[src/rtl/uart_rx_cfg_pkg.sv]
`timescale 1ns/1ps
// Shared types, limits and helpers for the configurable UART receiver.
package uart_rx_cfg_pkg;

   typedef enum logic [2:0] {
      ST_IDLE,
      ST_START,
      ST_DATA,
      ST_PARITY,
      ST_STOP,
      ST_WAIT_HIGH
   } rx_state_t;

   localparam int DATA_W_MIN  = 5;
   localparam int DATA_W_MAX  = 9;
   localparam int PRESC_W_MIN = 3;
   localparam int PRESC_MIN   = 4;

   // Wide enough to count start + 9 data + parity + 2 stop bits.
   localparam int BIT_CNT_W = 4;

   localparam logic PAR_EVEN = 1'b0;
   localparam logic PAR_ODD  = 1'b1;

   // Even parity wants an even number of ones over data plus parity bit,
   // odd parity an odd number, so the XOR of everything equals par_typ.
   function automatic logic parity_ok(input logic [DATA_W_MAX-1:0] data,
                                      input logic                  par_bit,
                                      input logic                  par_typ);
      return ((^data) ^ par_bit) == par_typ;
   endfunction

endpackage

[src/rtl/uart_rx_cfg_if.sv]
`timescale 1ns/1ps
// Line, configuration and consumer-side signals of the UART receiver.
interface uart_rx_cfg_if #(
   parameter int DATA_W  = 8,
   parameter int PRESC_W = 6
);

   logic               RX_IN;
   logic               PAR_EN;
   logic               PAR_TYP;
   logic               STOP2;
   logic [PRESC_W-1:0] Prescale;
   logic               data_ready;
   logic [DATA_W-1:0]  P_DATA;
   logic               data_valid;
   logic               Parity_error;
   logic               Framing_error;
   logic               Overrun_error;
   logic               Break_det;
   logic               busy;

   // The receiver drives the word and status; the line and consumer drive the rest.
   modport master (
      input  RX_IN, PAR_EN, PAR_TYP, STOP2, Prescale, data_ready,
      output P_DATA, data_valid, Parity_error, Framing_error,
             Overrun_error, Break_det, busy
   );

   modport slave (
      output RX_IN, PAR_EN, PAR_TYP, STOP2, Prescale, data_ready,
      input  P_DATA, data_valid, Parity_error, Framing_error,
             Overrun_error, Break_det, busy
   );

endinterface

[src/rtl/uart_rx_cfg_sampler.sv]
`timescale 1ns/1ps
// Bit timing for the UART receiver: edge/bit counters and the sample strobe.
// Define UART_RX_MAJ_VOTE_EN for a 2-of-3 majority around the bit centre.
module uart_rx_sampler
   import uart_rx_cfg_pkg::*;
#(
   parameter int PRESC_W = 6
) (
   input  logic                 CLK,
   input  logic                 RST,
   input  logic                 run,
   input  logic                 rx,
   input  logic [PRESC_W-1:0]   prescale,
   output logic                 stb,
   output logic                 bit_val,
   output logic                 wrap,
   output logic [BIT_CNT_W-1:0] bit_cnt
);

   localparam logic [PRESC_W-1:0] ONE = PRESC_W'(1);

   logic [PRESC_W-1:0] cnt;
   logic [PRESC_W-1:0] half;
   logic [PRESC_W-1:0] dec_pt;

   assign half = prescale >> 1;
   assign wrap = run && (cnt == prescale - ONE);
   assign stb  = run && (cnt == dec_pt);

   // Counters sit at zero whenever no frame is in progress, so a frame
   // always starts counting from the first cycle of START.
   always_ff @(posedge CLK or negedge RST) begin
      if (!RST) begin
         cnt     <= '0;
         bit_cnt <= '0;
      end else if (!run) begin
         cnt     <= '0;
         bit_cnt <= '0;
      end else if (wrap) begin
         cnt     <= '0;
         bit_cnt <= bit_cnt + BIT_CNT_W'(1);
      end else begin
         cnt <= cnt + ONE;
      end
   end

`ifdef UART_RX_MAJ_VOTE_EN
   logic s_early;
   logic s_mid;

   assign dec_pt  = half + ONE;
   assign bit_val = (s_early & s_mid) | (s_early & rx) | (s_mid & rx);

   // Capture the two samples that precede the decision point.
   always_ff @(posedge CLK or negedge RST) begin
      if (!RST) begin
         s_early <= 1'b1;
         s_mid   <= 1'b1;
      end else begin
         if (run && (cnt == half - ONE)) s_early <= rx;
         if (run && (cnt == half))       s_mid   <= rx;
      end
   end
`else
   assign dec_pt  = half;
   assign bit_val = rx;
`endif

endmodule

[src/rtl/uart_rx_cfg.sv]
`timescale 1ns/1ps
// Configurable UART receiver with parity, break, overrun and a valid/ready output.
// Define UART_RX_MAJ_VOTE_EN for majority-vote bit sampling.
module uart_rx_cfg
   import uart_rx_cfg_pkg::*;
#(
   parameter int DATA_W  = 8,
   parameter int PRESC_W = 6
) (
   input logic           CLK,
   input logic           RST,
   uart_rx_cfg_if.master bus
);

   localparam logic [BIT_CNT_W-1:0] LAST_DATA_BIT = BIT_CNT_W'(DATA_W);

   logic [1:0]           sync_q;
   logic                 rx_s;
   rx_state_t            state;
   logic                 par_en_l;
   logic                 par_typ_l;
   logic                 stop2_l;
   logic [PRESC_W-1:0]   presc_l;
   logic [DATA_W-1:0]    shift_q;
   logic                 par_bit_q;
   logic                 second_stop_q;
   logic                 run;
   logic                 stb;
   logic                 bit_val;
   logic                 wrap;
   logic [BIT_CNT_W-1:0] bit_cnt;
   logic [DATA_W_MAX-1:0] data_ext;
   logic                 par_good;
   logic                 is_break;

   // Idle-high synchroniser so reset never looks like a start bit.
   always_ff @(posedge CLK or negedge RST) begin
      if (!RST) sync_q <= 2'b11;
      else      sync_q <= {sync_q[0], bus.RX_IN};
   end

   assign rx_s = sync_q[1];
   assign run  = (state == ST_START) || (state == ST_DATA) ||
                 (state == ST_PARITY) || (state == ST_STOP);

   uart_rx_sampler #(.PRESC_W(PRESC_W)) u_sampler (
      .CLK      (CLK),
      .RST      (RST),
      .run      (run),
      .rx       (rx_s),
      .prescale (presc_l),
      .stb      (stb),
      .bit_val  (bit_val),
      .wrap     (wrap),
      .bit_cnt  (bit_cnt)
   );

   always_comb begin
      data_ext                = '0;
      data_ext[DATA_W-1:0]    = shift_q;
      par_good                = parity_ok(data_ext, par_bit_q, par_typ_l);
      is_break                = (shift_q == '0) && !(par_en_l && par_bit_q);
   end

   // Frame FSM with registered status outputs. A new word loaded on the
   // same edge as a consumer handshake overrides the clear of data_valid.
   always_ff @(posedge CLK or negedge RST) begin
      if (!RST) begin
         state             <= ST_IDLE;
         par_en_l          <= 1'b0;
         par_typ_l         <= PAR_EVEN;
         stop2_l           <= 1'b0;
         presc_l           <= '0;
         shift_q           <= '0;
         par_bit_q         <= 1'b0;
         second_stop_q     <= 1'b0;
         bus.P_DATA        <= '0;
         bus.data_valid    <= 1'b0;
         bus.Parity_error  <= 1'b0;
         bus.Framing_error <= 1'b0;
         bus.Overrun_error <= 1'b0;
         bus.Break_det     <= 1'b0;
         bus.busy          <= 1'b0;
      end else begin
         bus.Parity_error  <= 1'b0;
         bus.Framing_error <= 1'b0;
         bus.Overrun_error <= 1'b0;
         bus.Break_det     <= 1'b0;
         if (bus.data_valid && bus.data_ready) bus.data_valid <= 1'b0;

         case (state)
            ST_IDLE: begin
               bus.busy <= 1'b0;
               if (!rx_s) begin
                  state         <= ST_START;
                  par_en_l      <= bus.PAR_EN;
                  par_typ_l     <= bus.PAR_TYP;
                  stop2_l       <= bus.STOP2;
                  presc_l       <= bus.Prescale;
                  par_bit_q     <= 1'b0;
                  second_stop_q <= 1'b0;
               end
            end

            ST_START: begin
               if (stb && bit_val) begin
                  state    <= ST_IDLE;
                  bus.busy <= 1'b0;
               end else begin
                  bus.busy <= 1'b1;
                  if (wrap) state <= ST_DATA;
               end
            end

            ST_DATA: begin
               bus.busy <= 1'b1;
               if (stb) shift_q <= {bit_val, shift_q[DATA_W-1:1]};
               if (wrap && (bit_cnt == LAST_DATA_BIT))
                  state <= par_en_l ? ST_PARITY : ST_STOP;
            end

            ST_PARITY: begin
               bus.busy <= 1'b1;
               if (stb)  par_bit_q <= bit_val;
               if (wrap) state     <= ST_STOP;
            end

            // The frame ends at the last stop sample so a slightly early
            // next start bit is still seen from IDLE.
            ST_STOP: begin
               bus.busy <= 1'b1;
               if (stb) begin
                  if (!bit_val) begin
                     state <= ST_WAIT_HIGH;
                     if (!second_stop_q && is_break) begin
                        bus.Break_det <= 1'b1;
                     end else begin
                        bus.Framing_error <= 1'b1;
                        bus.Parity_error  <= par_en_l && !par_good;
                     end
                  end else if (stop2_l && !second_stop_q) begin
                     second_stop_q <= 1'b1;
                  end else begin
                     state    <= ST_IDLE;
                     bus.busy <= 1'b0;
                     if (par_en_l && !par_good) begin
                        bus.Parity_error <= 1'b1;
                     end else if (bus.data_valid && !bus.data_ready) begin
                        bus.Overrun_error <= 1'b1;
                     end else begin
                        bus.P_DATA     <= shift_q;
                        bus.data_valid <= 1'b1;
                     end
                  end
               end
            end

            ST_WAIT_HIGH: begin
               if (rx_s) begin
                  state    <= ST_IDLE;
                  bus.busy <= 1'b0;
               end else begin
                  bus.busy <= 1'b1;
               end
            end

            default: begin
               state    <= ST_IDLE;
               bus.busy <= 1'b0;
            end
         endcase
      end
   end

endmodule

[src/flat_wrapper.sv]
// flat-port wrapper written by rule: the top's interface ports become plain ports
module uart_rx_cfg_flat import uart_rx_cfg_pkg::*;
#(
   parameter int DATA_W  = 8,
   parameter int PRESC_W = 6
)
  (CLK, RST, bus_RX_IN, bus_PAR_EN, bus_PAR_TYP, bus_STOP2, bus_Prescale, bus_data_ready, bus_P_DATA, bus_data_valid, bus_Parity_error, bus_Framing_error, bus_Overrun_error, bus_Break_det, bus_busy);
  uart_rx_cfg_if #(.DATA_W(DATA_W), .PRESC_W(PRESC_W)) bus_i ();
  input logic CLK;
  input logic RST;
  input wire logic [$bits(bus_i.RX_IN)-1:0] bus_RX_IN;
  input wire logic [$bits(bus_i.PAR_EN)-1:0] bus_PAR_EN;
  input wire logic [$bits(bus_i.PAR_TYP)-1:0] bus_PAR_TYP;
  input wire logic [$bits(bus_i.STOP2)-1:0] bus_STOP2;
  input wire logic [$bits(bus_i.Prescale)-1:0] bus_Prescale;
  input wire logic [$bits(bus_i.data_ready)-1:0] bus_data_ready;
  output wire logic [$bits(bus_i.P_DATA)-1:0] bus_P_DATA;
  output wire logic [$bits(bus_i.data_valid)-1:0] bus_data_valid;
  output wire logic [$bits(bus_i.Parity_error)-1:0] bus_Parity_error;
  output wire logic [$bits(bus_i.Framing_error)-1:0] bus_Framing_error;
  output wire logic [$bits(bus_i.Overrun_error)-1:0] bus_Overrun_error;
  output wire logic [$bits(bus_i.Break_det)-1:0] bus_Break_det;
  output wire logic [$bits(bus_i.busy)-1:0] bus_busy;
  assign bus_i.RX_IN = bus_RX_IN;
  assign bus_i.PAR_EN = bus_PAR_EN;
  assign bus_i.PAR_TYP = bus_PAR_TYP;
  assign bus_i.STOP2 = bus_STOP2;
  assign bus_i.Prescale = bus_Prescale;
  assign bus_i.data_ready = bus_data_ready;
  assign bus_P_DATA = bus_i.P_DATA;
  assign bus_data_valid = bus_i.data_valid;
  assign bus_Parity_error = bus_i.Parity_error;
  assign bus_Framing_error = bus_i.Framing_error;
  assign bus_Overrun_error = bus_i.Overrun_error;
  assign bus_Break_det = bus_i.Break_det;
  assign bus_busy = bus_i.busy;
  uart_rx_cfg #(.DATA_W(DATA_W), .PRESC_W(PRESC_W)) u_core (.CLK(CLK), .RST(RST), .bus(bus_i));
endmodule
[config.mk]
export PLATFORM = asap7
export DESIGN_NAME = uart_rx_cfg_flat
export DESIGN_NICKNAME = d
export VERILOG_FILES = /design/src/rtl/uart_rx_cfg_pkg.sv /design/src/rtl/uart_rx_cfg_if.sv /design/src/rtl/uart_rx_cfg_sampler.sv /design/src/rtl/uart_rx_cfg.sv /design/src/flat_wrapper.sv
export SDC_FILE = /design/constraint.sdc
export NUM_CORES = 1
export LEC_CHECK = 0
export ABC_AREA = 1
export BUFFER_PORTS_ARGS = -buffer_cell BUFx2_ASAP7_75t_R
export CORE_MARGIN = 1.5
export CORE_UTILIZATION = 65
export CORNER = BC
export CTS_CLUSTER_DIAMETER = 5
export DETAILED_ROUTE_END_ITERATION = 8
export PLACE_DENSITY = 0.85
export SLEW_MARGIN = 30
export SYNTH_ARGS = -nofsm -noshare
export SYNTH_HDL_FRONTEND = slang
export SYNTH_HIERARCHICAL = 1
export SYNTH_MINIMUM_KEEP_SIZE = 0
export SYNTH_SLANG_ARGS = --single-unit
[constraint.sdc]
# times in ps, capacitances in fF
create_clock -name CLK -period 490 [get_ports CLK]
set_clock_uncertainty 10 [all_clocks]
set_input_delay 24.5 -clock CLK [delete_from_list [all_inputs] [get_ports CLK]]
set_output_delay 24.5 -clock CLK [all_outputs]
set_load 1 [all_outputs]
## Yosys cells after proc, flatten, opt, wreduce, memory -nomap -nowiden

Cells that the tools add are included.

- Logic and storage cells: 131
- Flip-flop bits (word level): 48

- Add/subtract/negate cells: 3
- Equality and inequality tests: 20
- Reductions and logical operators: 30
- Bitwise gates (word level): 5
- Muxes and demuxes: 55

Operators with widths:

| operator | number |
|---|---|
| 1-bit two-way mux | 37 |
| 3-bit two-way mux | 10 |
| 3-bit one-hot mux with 6 select lines | 1 |
| 6-bit two-way mux | 2 |
| 2-bit by 1-bit inequality test with 1-bit output (second input constant) | 6 |
| 1-bit logical AND | 11 |
| 9-bit XOR reduction | 1 |
| 8-bit zero test | 1 |
| 4-bit two-way mux | 2 |
| 7-bit AND reduction | 1 |
| 6-bit by 1-bit adder with 6-bit output (second input constant) | 1 |
| 3-bit by 2-bit == test with 1-bit output (second input constant) | 2 |
| 3-bit == test (second input constant) | 2 |
| 6-bit by 5-bit == test with 1-bit output | 1 |
| 6-bit == test | 1 |
| 2-bit inequality test (second input constant) | 3 |
| 6-bit AND reduction | 1 |
| 6-bit by 1-bit subtractor with 6-bit output (second input constant) | 1 |
| 5-bit AND reduction | 1 |
| 4-bit by 1-bit adder with 4-bit output (second input constant) | 1 |
| 4-bit == test (second input constant) | 1 |
| 1-bit zero test | 4 |
| 1-bit NOT | 4 |
| 1-bit one-hot mux with 2 select lines | 2 |
| other kinds (12) | 16 |

## Longest topological paths before layout

Gate-level depths: netlist of the first run.

- Word-level depth: 10
- Depth in mapped cells: 16
- Depth with buffers taken out: 14

## By module

The synthesis of the first run kept the hierarchy.

By module, submodules not included:

| module | times used | cells each | area each (sq um) | sequential area each (sq um) |
|---|---|---|---|---|
| uart_rx_cfg | 1 | 222 | 29.772 | 14.405 |
| uart_rx_sampler | 1 | 131 | 15.848 | 3.791 |

## Least setup slack after synthesis of the first run

No wires, ideal clock.

- Path kind: register -> register
- From: register u_core.state[2]
- To: register u_core.state[2]
- Path slack: 171.1 ps
- Arrival: 294.2 ps
- Library setup time: 14.7 ps
- Cell stages (with the launch flop): 14
- Buffers on the path: 2
- Data required time: 465.3 ps
- Cell sequence: DFFASRHQNx1 -> INVx1 -> AND3x1 -> BUFx6f -> OR3x1 -> BUFx6f -> OA211x2 -> AND5x1 -> INVx1 -> AOI22x1 -> AND3x1 -> NAND2x1 -> NAND2x1 -> OA21x2

- Longest elaborated chain between the ends: 8

Ends and longest elaborated chain:

| item | line | text |
|---|---|---|
| start: declaration | uart_rx_cfg.sv:19 | `rx_state_t state;` |
| start signal: assignment | uart_rx_cfg.sv:119 | `state <= par_en_l ? ST_PARITY : ST_STOP;` |
| 3-bit by 1-bit == test with 1-bit output / 3-bit by 2-bit == test with 1-bit output (equally long branches) | uart_rx_cfg.sv:43 | `assign run = (state == ST_START) \|\| (state == ST_DATA) \|\|` |
| 1-bit logical OR (2 in series) | uart_rx_cfg.sv:43 |  |
| 1-bit logical OR * | uart_rx_cfg.sv:44 | `(state == ST_PARITY) \|\| (state == ST_STOP);` |
| net u_core.run | uart_rx_cfg.sv:27 | `logic run;` |
| 1-bit logical AND * | uart_rx_cfg_sampler.sv:28 | `assign stb = run && (cnt == dec_pt);` |
| net u_core.stb | uart_rx_cfg.sv:28 | `logic stb;` |
| 1-bit logical AND | uart_rx_cfg.sv:106 | `if (stb && bit_val) begin` |
| 3-bit by 2-bit inequality test with 1-bit output (no source line) / 3-bit two-way mux (equally long branches) | -- |  |
| 7-bit AND reduction (no source line) / 3-bit one-hot mux with 6 select lines (equally long branches) | -- |  |

The timed path passes the listed nets; every way through them passes the cells marked *.
A chain may end at the register's enable or synchronous reset.

## Final worst setup path of the first run

- From: register u_core.state[2]
- To: register u_core/bus.P_DATA[2] (netlist name)

- Longest elaborated chain between the ends: 6

Ends and longest elaborated chain:

| item | line |
|---|---|
| 3-bit by 1-bit == test with 1-bit output / 3-bit by 2-bit == test with 1-bit output (equally long branches) | uart_rx_cfg.sv:43 |
| 1-bit logical OR (2 in series) | uart_rx_cfg.sv:43 |
| 1-bit logical OR * | uart_rx_cfg.sv:44 |
| net u_core.run | uart_rx_cfg.sv:27 |
| 1-bit logical AND * | uart_rx_cfg_sampler.sv:28 |
| net u_core.stb | uart_rx_cfg.sv:28 |
| 6-bit AND reduction (no source line) * | -- |

Marked as above.

==> results by group, run 1 <==
Outcome
  • Status: finished clean

Route
  • Drt drc: 0
  • M4 wire length: ~82 µm
  • Iter 0 DRT Violations: roughly 120
  • DR pass1 iterations: 4
  • Routed M2 length: between 200 and 300 µm
  • Vias per inst: around 6.2
  • Routed WL: roughly 750 µm
  • Drt wl/cell: 1.50 µm
  • M3 WL: 368 µm
  • Post-route ant nets: 0
  • Vias: roughly 3,100

Logic synthesis
  • Area contributors post-synth: DFFASRHQNx1 40%, NAND2x1 12%, NOR2x1 7.1%, INVx1 5.9%, XOR2x2 3.5%
  • Top cell type's share of synthesized area: roughly two fifths
  • Largest area contributor in the netlist: DFFASRHQNx1
  • Mapped Cells: between 300 and 400
  • Ys Warns: 34
  • Synth cell types: 38
  • Largest family of logic cells by synthesized area: simple AND/OR/NAND/NOR gates
  • Simple-gate area share of the yosys netlist: between 20% and 30%
  • Yosys reg bits: 48
  • Top_reg_cell synth: DFFASRHQNx1
  • Ys async rst share: 100%
  • Cell area after synthesis: ~46 µm²
  • Adder-cell share of the synthesized area: 0%
  • Avg Inst Size Synth: 0.129 µm²
  • Compound-Gate Fraction of Synth Area: 15.7%
  • Xor-xnor portion of the synthesized cell area: under 10%
  • Register area share after synthesis: approximately two fifths

Floorplanning
  • Floorplan row count: 30
  • IO Count: 27
  • Starting density of the core: roughly 68%
  • Die width: roughly 11 µm
  • Die Y: about 11 µm
  • Die area: around 130 µm²
  • Total core area: 67.4 µm²

CTS
  • Number of H-tree levels: 2
  • Resized Gates After CTS: 0
  • Worst-Skew Late Latency: 43 ps
  • Clk root buf: BUFx2
  • CTS tree: built
  • Clock sink total: 48
  • TritonCTS buffer count: 5
  • Clk slew on worst S/H paths: between 30 and 40 ps
  • Post-CTS Setup Bufs: 0
  • Clock buffer depth: 2

Global route
  • Pin count of the biggest net entering global routing: between 40 and 50
  • GRT Overall Usage: approximately 7.4%
  • First-pass GRT wire length: around 1.2 mm
  • Total gr overflow: 0
  • Vias in the first global route: around 2,800

Final layout
  • Commonest non-fill, non-tap cell in the layout: INVx1
  • Fin nets: about 450
  • Non-Filler Instances: 497
  • Most frequent cells in the layout: 62 x INVx1, 60 x NAND2x1, 49 x BUFx2
  • Synthesis-to-finish area growth: 14.5%
  • N_diodes: 0
  • Layout cell share with drive strength beyond 1: 22.7%
  • Final instance area: about 52 µm²

Critical path
  • Buf/Inv on CP: 1
  • R2R cell count: 10
  • Worst R2R End: u_core/bus.P_DATA[2]
  • Worst Path Required: between 500 and 600 ps
  • CP Depth: 10
  • Crit path cell chain: INVx1 > AND3x1 > OR3x1 > OA211x2 > AND5x1 > NAND2x1 > OR4x2 > AOI21x1 > NAND2x1 > NAND2x1
  • WS Path Type: reg -> reg
  • Crit-path max FO: 8
  • Crit path top cell by count: NAND2x1
  • CP Capture Type: flop
  • Reg2reg start: u_core/state[2]
  • Reg2Reg Setup Slack: between 100 and 150 ps
  • Worst path top cell family by delay: simple AND/OR/NAND/NOR gates
  • CP arrival: 378 ps
  • Critical path's slowest cell: DFFASRHQNx1
  • CP max stage delay: about 62 ps
  • Critical path startpoint category: flop

Timing
  • Min cycle time layout: roughly 360 ps
  • Worst-margin pin slew: between 150 and 200 ps
  • Period utilization: 73.2%
  • Fmax: 2790 MHz
  • PnR worst setup slack: about 130 ps
  • Max-slew headroom: 45.7%
  • TNS Setup: 0 ps
  • Final Max Slew Viols: 0
  • Final Hold Viols: 0
  • RSZ-0062 raised after global routing: false
  • Final setup violation count: 0

Hold path
  • Worst hold path class: in -> async

Power
  • Worst vdd ir: between 3 and 4 mV
  • Final total power: between 0.6 and 0.7 mW
  • Pleak: between 20 and 30 nW
  • Power Density: 13,000 mW/mm²

Placement
  • Cells after DPL: around 470
  • Placed Instance Area: 49.9 µm²
  • Pre-CTS setup slack: ~140 ps
  • Final Wtd Congestion: around 0.54
  • Port buffer count: 26
  • Detail Placement HPWL: between 500 and 600 µm

Job
  • Max_cap viols: 0
layer usage:
layer  GRT usage [%]  vias to the layer above  part of all wire (%)
M3              14.5                      185                    49
M6                 0                        0                     0
M2              17.7                     1683                    37
M4              2.22                       16                    11
M7                 0                        -                     0
M5              1.67                        0                   2.0
M1                 -                     1217                     -
through the flow:
stage / hold WS, ps / util, %
finish: 2.28 / 77.5
global route: 0.292 / 77.5
CTS: 1.34 / 77.3
detailed placement: 15.7 / 74.1
global placement: 15.7 / 74.1
floorplan: -11.3 / -
synth_stat cells, types with 4 or more instances:
master,n
AOI21x1,12
BUFx3,4
BUFx2,6
AO21x1,18
XOR2x2,10
OA21x2,11
NOR2x1,37
INVx1,62
AND2x2,11
AND3x1,16
NAND2x1,60
OR4x1,4
DFFASRHQNx1,48
OAI21x1,12
BUFx6f,4
timing repair:
action	in CTS	in global routing
endpoints found under the setup margin	0	0
hold buffers	16	2
endpoints found under the hold margin	14	2
worst max-delay path by stage:
stage                          startpoint              endpoint  slack [ps]
after global routing      u_core/state[2]       u_core/state[0]         118
final                     u_core/state[2]  u_core/bus.P_DATA[2]         131
after global placement    u_core/state[2]       u_core/state[0]         146
after detailed placement  u_core/state[2]  u_core/bus.P_DATA[2]         140
after CTS                 u_core/state[2]  u_core/bus.P_DATA[2]         133
after floorplan           u_core/state[2]       u_core/state[2]         171
power breakdown:
group          switching [mW]  internal (mW)  leakage, nW
Combinational           0.252          0.160         19.8
Sequential             0.0330          0.150         5.07
Clock                  0.0524         0.0317        0.605
Total                   0.338          0.342         25.5
worst register-to-register path, stage by stage, from the launching register on:
cell and delay, ps:
DFFASRHQNx1 62, INVx1 20, AND3x1 39, OR3x1 37, OA211x2 27, AND5x1 43
NAND2x1 10, OR4x2 35, AOI21x1 34, NAND2x1 15, NAND2x1 13
sequential cells by signal (all words and copies together) (netlist names):
name and cells:
u_core/bus.P_DATA 8, u_core/shift_q 8, u_core/presc_l 6, u_core/u_sampler/cnt 6, u_core/u_sampler/bit_cnt 4, u_core/state 3, u_core/sync_q 2, u_core/bus.Break_det 1
u_core/bus.Framing_error 1, u_core/bus.Overrun_error 1, u_core/bus.Parity_error 1, u_core/bus.busy 1, u_core/bus.data_valid 1, u_core/par_bit_q 1, u_core/par_en_l 1, u_core/par_typ_l 1
u_core/second_stop_q 1, u_core/stop2_l 1
area by class of cell:
class                   instances  area (µm²)
fillers                       332        15.1
inverters                      65        2.90
tie cells                      48        2.10
multi-input cells             224        23.1
clock buffers                   6       0.598
clock inverters                 2       0.408
repair buffers                 44        3.21
flip-flops and latches         48        18.2
well taps                      60        1.75
kinds of logic (layout without fill, tap and decap cells):
kind of cell / after synthesis / count (layout)
simple gates: 145 / 145
xor+xnor: 14 / 14
flops: 48 / 48
buf+inv: 79 / 117
other cells: 2 / 48
compound gates: 65 / 65
No activity file was read; power rests on OpenSTA's default activity.
==> run 2: changes to the inputs <==
--- a/config.mk
+++ b/config.mk
@@ -5,14 +5,14 @@
 export SDC_FILE = /design/constraint.sdc
 export NUM_CORES = 1
 export LEC_CHECK = 0
-export ABC_AREA = 1
+export ABC_AREA = 0
 export BUFFER_PORTS_ARGS = -buffer_cell BUFx2_ASAP7_75t_R
 export CORE_MARGIN = 1.5
-export CORE_UTILIZATION = 65
+export CORE_UTILIZATION = 60
 export CORNER = BC
 export CTS_CLUSTER_DIAMETER = 5
 export DETAILED_ROUTE_END_ITERATION = 8
-export PLACE_DENSITY = 0.85
+export PLACE_DENSITY = 0.8
 export SLEW_MARGIN = 30
 export SYNTH_ARGS = -nofsm -noshare
 export SYNTH_HDL_FRONTEND = slang
==> constraint.sdc (replaced) <==
# times in ps, capacitances in fF
create_clock -name CLK -period 331 [get_ports CLK]
set_clock_uncertainty 10 [all_clocks]
set_input_delay 16.55 -clock CLK [delete_from_list [all_inputs] [get_ports CLK]]
set_output_delay 16.55 -clock CLK [all_outputs]
set_load 1 [all_outputs]
==> results by group, run 2 <==
Logic synthesis
  • Register area share after synthesis: 46.0% (was 39.9%)
  • Ys async rst share: 100% (unchanged)
  • Area contributors post-synth: DFFASRHQNx1 46%, INVx1 4.3%, NOR2x1 4.2%, XOR2x2 4.1%, AOI21x1 3.8% (was DFFASRHQNx1 40%, NAND2x1 12%, NOR2x1 7.1%, INVx1 5.9%, XOR2x2 3.5%)
  • Ys Warns: 34 (unchanged)
  • Cell area after synthesis: 39.6 µm² (was 45.6 µm²)
  • Synth cell types: 37 (was 38)
  • Synth top cells by count: 48 x DFFASRHQNx1, 39 x INVx1, 19 x NOR2x1 (was 62 x INVx1, 60 x NAND2x1, 48 x DFFASRHQNx1)
  • Yosys reg bits: 48 (unchanged)
  • Mapped Cells: 270 (was 353)
  • Largest area contributor in the netlist: DFFASRHQNx1 (unchanged)
  • Top cell type's share of synthesized area: 46.0% (was 39.9%)
  • Top_reg_cell synth: DFFASRHQNx1 (unchanged)
  • Most common cell in the netlist: DFFASRHQNx1 (was INVx1)
  • Avg Inst Size Synth: 0.147 µm² (was 0.129 µm²)

Route
  • Drt wl/cell: 1.61 µm (was 1.50 µm)
  • Drt drc: 0 (unchanged)
  • Iter 0 DRT Violations: 99 (was 122)
  • DR pass1 iterations: 4 (unchanged)
  • Routed WL: 707 µm (was 746 µm)
  • Routed M2 length: 260 µm (was 279 µm)
  • M3 WL: 364 µm (was 368 µm)
  • Post-route ant nets: 0 (unchanged)
  • Vias: 2,743 (was 3,101)
  • Vias per inst: 6.26 (was 6.24)
  • M4 wire length: 64 µm (was 82 µm)

Global route
  • Vias in the first global route: 2,570 (was 2,773)
  • Pin count of the biggest net entering global routing: 28 (was 49)
  • First-pass GRT wire length: 1.20 mm (was 1.24 mm)
  • Total gr overflow: 0 (unchanged)
  • GRT Overall Usage: 7.33% (was 7.41%)

Timing
  • Hold slack: 4.54 ps (was 2.28 ps)
  • Min cycle time layout: 291 ps (was 359 ps)
  • Period utilization: 88.0% (was 73.2%)
  • Fmax: 3430 MHz (was 2790 MHz)
  • Final setup violation count: 0 (unchanged)
  • Final Max Slew Viols: 0 (unchanged)
  • PnR worst setup slack: 39.7 ps (was 131 ps)
  • Worst-margin pin slew: 77.6 ps (was 174 ps)
  • TNS Setup: 0 ps (unchanged)
  • Final Hold Viols: 0 (unchanged)
  • Max-slew headroom: 75.8% (was 45.7%)
  • RSZ-0062 raised after global routing: false (unchanged)

CTS
  • Clk root buf: BUFx2 (unchanged)
  • Worst-Skew Late Latency: 41 ps (was 43 ps)
  • TritonCTS buffer count: 5 (unchanged)
  • Number of H-tree levels: 2 (unchanged)
  • Clock sink total: 48 (unchanged)
  • Clock buffer depth: 2 (unchanged)
  • Post-CTS Setup Bufs: 0 (unchanged)
  • Clk slew on worst S/H paths: 30 ps (was 35 ps)
  • Resized Gates After CTS: 0 (unchanged)
  • CTS tree: built (unchanged)

Placement
  • Detail Placement HPWL: 494 µm (was 556 µm)
  • Final Wtd Congestion: 0.553 (was 0.542)
  • Port buffer count: 26 (unchanged)
  • Pre-CTS setup slack: 46.7 ps (was 140 ps)
  • Placed Instance Area: 44.6 µm² (was 49.9 µm²)

Floorplanning
  • Total core area: 63.4 µm² (was 67.4 µm²)
  • Starting density of the core: 62.4% (was 67.7%)
  • Floorplan row count: 29 (was 30)
  • Die area: 124 µm² (was 129 µm²)
  • Die Y: 11.1 µm (was 11.4 µm)
  • Die width: 11.1 µm (was 11.4 µm)
  • IO Count: 27 (unchanged)

Job
  • Max_cap viols: 0 (unchanged)

Final layout
  • # fillers: 335 (was 332)
  • Final instance area: 47.9 µm² (was 52.2 µm²)
  • N_diodes: 0 (unchanged)
  • Most frequent cells in the layout: 69 x BUFx2, 48 x DFFASRHQNx1, 48 x TIEHIx1 (was 62 x INVx1, 60 x NAND2x1, 49 x BUFx2)
  • Commonest non-fill, non-tap cell in the layout: BUFx2 (was INVx1)
  • Fin nets: 393 (was 449)
  • Biggest regs: u_core/bus.P_DATA x8, u_core/shift_q x8 (unchanged)
  • Core Util, Final: 75.6% (was 77.5%)
  • Layout cell share with drive strength beyond 1: 36.8% (was 22.7%)
  • Synthesis-to-finish area growth: 21.1% (was 14.5%)

Critical path
  • Worst Path Required: 349 ps (was 509 ps)
  • Crit-path max FO: 7 (was 8)
  • CP Capture Type: flop (unchanged)
  • Critical path startpoint category: flop (unchanged)
  • WS Path Type: reg -> reg (unchanged)
  • CP arrival: 309 ps (was 378 ps)

Power
  • Power Density: 23,600 mW/mm² (was 13,000 mW/mm²)
  • Pleak: 24.9 nW (was 25.5 nW)
  • Worst vdd ir: 5.64 mV (was 3.65 mV)

Outcome
  • Status: finished clean (unchanged)

Hold path
  • Worst hold path class: in -> reg (was in -> async)
==> run 2: cell families after synthesis <==
kind of cell | Yosys count | synth area share [%]
other cells | 2 | 0.221
buf+inv | 51 | 7.07
simple gates | 89 | 21.4
xor+xnor | 23 | 9.54
compound gates | 57 | 15.8
flops | 48 | 46.0
==> run 2: repair_timing <==
action	CTS	global route
endpoints found under the hold margin	33	2
endpoints found under the setup margin	0	0
hold buffers	36	1
==> run 2: critical path, cell delays in order (launching register included) <==
cell         delay, ps
DFFASRHQNx1         49
INVx1               24
XOR2x2              31
AND4x1              20
AND4x1              37
AO21x1              23
NAND2x1              9
AND3x1              16
NOR3x1              19
AO32x1              23
AO22x1              16
==> run 2: stage by stage <==
step / instances / power, mW
finish: 438 / 1.13
detailed placement: 394 / 0.987
floorplan: 316 / 0.935
global route: 438 / 1.17
global placement: 394 / 0.979
CTS: 437 / 1.13
==> run 2: area by class of cell <==
cell class	count	area (µm²)	area share [%]
well taps	58	1.69	3.53
flip-flops and latches	48	18.2	38.0
inverters	40	1.76	3.68
clock buffers	7	0.671	1.40
multi-input cells	169	18.5	38.6
tie cells	48	2.10	4.38
repair buffers	68	5.03	10.5
==> run 2: layer usage <==
layer	share of wire, %	vias to the layer above	GRT usage [%]
M3	51	157	15.3
M6	0.14	0	0
M1	-	1051	-
M2	37	1511	16.5
M7	0	-	0
M5	2.1	2	1.61
M4	9.1	22	2.14
==> run 2: path summary, 6_finish.rpt <==
check	depth (start not counted)	slack, ps	from	end
worst max-delay path	10	40	u_core/presc_l[1]	u_core/state[1]
worst min-delay path	5	5	bus_data_ready	u_core/bus.Overrun_error
worst max register to register	10	40	u_core/presc_l[1]	u_core/state[1]
worst min register to register	1	23	u_core/sync_q[0]	u_core/sync_q[1]
max in group asynchronous	5	251	RST	u_core/sync_q[0]
min in group asynchronous	5	11	RST	u_core/bus.P_DATA[0]
==> run 2: report_power, final <==
part	internal [mW]	switching (mW)
Combinational	0.335	0.312
Clock	0.0450	0.0671
Sequential	0.287	0.0847
==> run 3: changes to the inputs <==
--- a/config.mk
+++ b/config.mk
@@ -8,11 +8,11 @@
 export ABC_AREA = 0
 export BUFFER_PORTS_ARGS = -buffer_cell BUFx2_ASAP7_75t_R
 export CORE_MARGIN = 1.5
-export CORE_UTILIZATION = 60
+export CORE_UTILIZATION = 45
 export CORNER = BC
 export CTS_CLUSTER_DIAMETER = 5
 export DETAILED_ROUTE_END_ITERATION = 8
-export PLACE_DENSITY = 0.8
+export PLACE_DENSITY = 0.63
 export SLEW_MARGIN = 30
 export SYNTH_ARGS = -nofsm -noshare
 export SYNTH_HDL_FRONTEND = slang
==> results by group, run 3 (synthesis results as in run 2) <==
Outcome
  • Status: finished clean (unchanged)

Critical path
  • CP max stage delay: 69 ps (was 49 ps)
  • Worst path top cell family by delay: simple AND/OR/NAND/NOR gates (unchanged)
  • Critical path's slowest cell: DFFASRHQNx1 (unchanged)
  • Reg2Reg Setup Slack: 34 ps (was 40 ps)
  • CP Capture Type: flop (unchanged)
  • Buf/Inv on CP: 0 (was 1)
  • Crit path cell chain: NAND2x2 > XNOR2x2 > AND4x1 > AO21x1 > NAND2x1 > AND3x1 > NOR3x1 > AO32x1 > AO22x1 (was INVx1 > XOR2x2 > AND4x1 > AND4x1 > AO21x1 > NAND2x1 > AND3x1 > NOR3x1 > AO32x1 > AO22x1)
  • Worst R2R End: u_core/state[1] (unchanged)
  • Reg2reg start: u_core/state[0] (was u_core/presc_l[1])
  • CP arrival: 318 ps (was 309 ps)
  • Critical path startpoint category: flop (unchanged)
  • R2R cell count: 9 (was 10)
  • Crit-path max FO: 9 (was 7)
  • WS Path Type: reg -> reg (unchanged)
  • Worst Path Required: 352 ps (was 349 ps)

Floorplanning
  • Floorplan row count: 34 (was 29)
  • IO Count: 27 (unchanged)
  • Die width: 12.4 µm (was 11.1 µm)
  • Starting density of the core: 46.1% (was 62.4%)
  • Die Y: 12.4 µm (was 11.1 µm)
  • Die area: 153 µm² (was 124 µm²)
  • Total core area: 85.8 µm² (was 63.4 µm²)

Route
  • Drt wl/cell: 1.49 µm (was 1.61 µm)
  • Routed WL: 659 µm (was 707 µm)
  • Iter 0 DRT Violations: 79 (was 99)
  • Vias per inst: 5.98 (was 6.26)
  • Drt drc: 0 (unchanged)
  • Vias: 2,651 (was 2,743)
  • DR pass1 iterations: 4 (unchanged)
  • Post-route ant nets: 0 (unchanged)

Timing
  • Min cycle time layout: 297 ps (was 291 ps)
  • Final Max Slew Viols: 0 (unchanged)
  • PnR worst setup slack: 34.2 ps (was 39.7 ps)
  • Max-slew headroom: 47.9% (was 75.8%)
  • Worst-margin pin slew: 167 ps (was 77.6 ps)
  • Final Hold Viols: 0 (unchanged)
  • Fmax: 3370 MHz (was 3430 MHz)
  • TNS Setup: 0 ps (unchanged)
  • Period utilization: 89.7% (was 88.0%)
  • RSZ-0062 raised after global routing: false (unchanged)
  • Final setup violation count: 0 (unchanged)
  • Hold slack: 3.74 ps (was 4.54 ps)

Global route
  • GR Util M4: 1.91% (was 2.14%)
  • M2 Track Usage GR: 13.1% (was 16.5%)
  • First-pass GRT wire length: 1.09 mm (was 1.20 mm)
  • Busiest grt layer: M2 (unchanged)
  • Total gr overflow: 0 (unchanged)
  • M3 usage: 10.3% (was 15.3%)
  • GRT Overall Usage: 5.39% (was 7.33%)
  • Vias in the first global route: 2,348 (was 2,570)
  • Pin count of the biggest net entering global routing: 49 (was 28)

Final layout
  • Most frequent cells in the layout: 66 x BUFx2, 48 x DFFASRHQNx1, 48 x TIEHIx1 (was 69 x BUFx2, 48 x DFFASRHQNx1, 48 x TIEHIx1)
  • Biggest regs: u_core/bus.P_DATA x8, u_core/shift_q x8 (unchanged)
  • Final instance area: 47.8 µm² (was 47.9 µm²)
  • Core Util, Final: 55.7% (was 75.6%)
  • Synthesis-to-finish area growth: 20.7% (was 21.1%)
  • Fin nets: 387 (was 393)
  • Commonest non-fill, non-tap cell in the layout: BUFx2 (unchanged)
  • Layout cell share with drive strength beyond 1: 36.0% (was 36.8%)
  • N_diodes: 0 (unchanged)
  • Non-Filler Instances: 443 (was 438)
  • # fillers: 469 (was 335)

Placement
  • Cells after DPL: 401 (was 394)
  • Pre-CTS setup slack: 39.7 ps (was 46.7 ps)
  • Port buffer count: 26 (unchanged)
  • Detail Placement HPWL: 473 µm (was 494 µm)
  • Final Wtd Congestion: 0.511 (was 0.553)
  • Placed Instance Area: 44.6 µm² (about the same)

CTS
  • Resized Gates After CTS: 0 (unchanged)
  • Post-CTS Setup Bufs: 0 (unchanged)
  • Hold_buf cts: 34 (was 36)
  • Clk root buf: BUFx2 (unchanged)
  • Clk slew on worst S/H paths: 31 ps (was 30 ps)
  • TritonCTS buffer count: 5 (unchanged)
  • Number of H-tree levels: 2 (unchanged)
  • CTS tree: built (unchanged)
  • Clock buffer depth: 2 (unchanged)
  • Worst-Skew Late Latency: 41 ps (about the same)
  • Clock sink total: 48 (unchanged)

Power
  • Pleak: 24.5 nW (was 24.9 nW)
  • Power Density: 23,300 mW/mm² (was 23,600 mW/mm²)
  • Worst vdd ir: 5.20 mV (was 5.64 mV)
  • Final total power: 1.11 mW (was 1.13 mW)

Job
  • Max_cap viols: 0 (unchanged)

Hold path
  • Worst hold path class: in -> async (was in -> reg)
-- run 3: cell count changes in the layout (fill, tap and decap cells not counted), sizes merged --
cell	before	now
INV	40	41
BUF	75	69
-- run 3: per-layer routing --
metal  share of wire, %  wire length [µm]  up-vias
M3                   47               313      115
M2                   43               284     1483
M5                  1.4                 9        0
M6                    0                 0        0
M1                    -                 -     1042
M7                    0                 0        -
M4                  7.7                51       11
-- run 3: worst max path at each step --
stage	startpoint	end	slack, ps	cells after the start
after global placement	u_core/state[0]	u_core/state[1]	44	9
final	u_core/state[0]	u_core/state[1]	34	9
after floorplan	u_core/presc_l[2]	u_core/state[1]	57	11
after global routing	u_core/state[0]	u_core/state[1]	25	9
after CTS	u_core/state[0]	u_core/state[1]	37	9
after detailed placement	u_core/state[0]	u_core/state[1]	40	9
-- run 3: power by group --
| part | internal [mW] | leakage [nW] | total (mW) | switching [mW] |
|---|---|---|---|---|
| sequential | 0.287 | 5.36 | 0.375 | 0.0881 |
| combinational | 0.330 | 18.7 | 0.630 | 0.300 |
| clock | 0.0402 | 0.478 | 0.110 | 0.0695 |
-- run 3: area by class of cell --
class | instances | area (µm²) | area share (%)
repair buffers | 62 | 4.55 | 9.52
clock buffers | 7 | 0.612 | 1.28
well taps | 68 | 1.98 | 4.15
tie cells | 48 | 2.10 | 4.39
inverters | 40 | 1.76 | 3.69
clock inverters | 1 | 0.0875 | 0.183
multi-input cells | 169 | 18.5 | 38.7
flip-flops and latches | 48 | 18.2 | 38.1
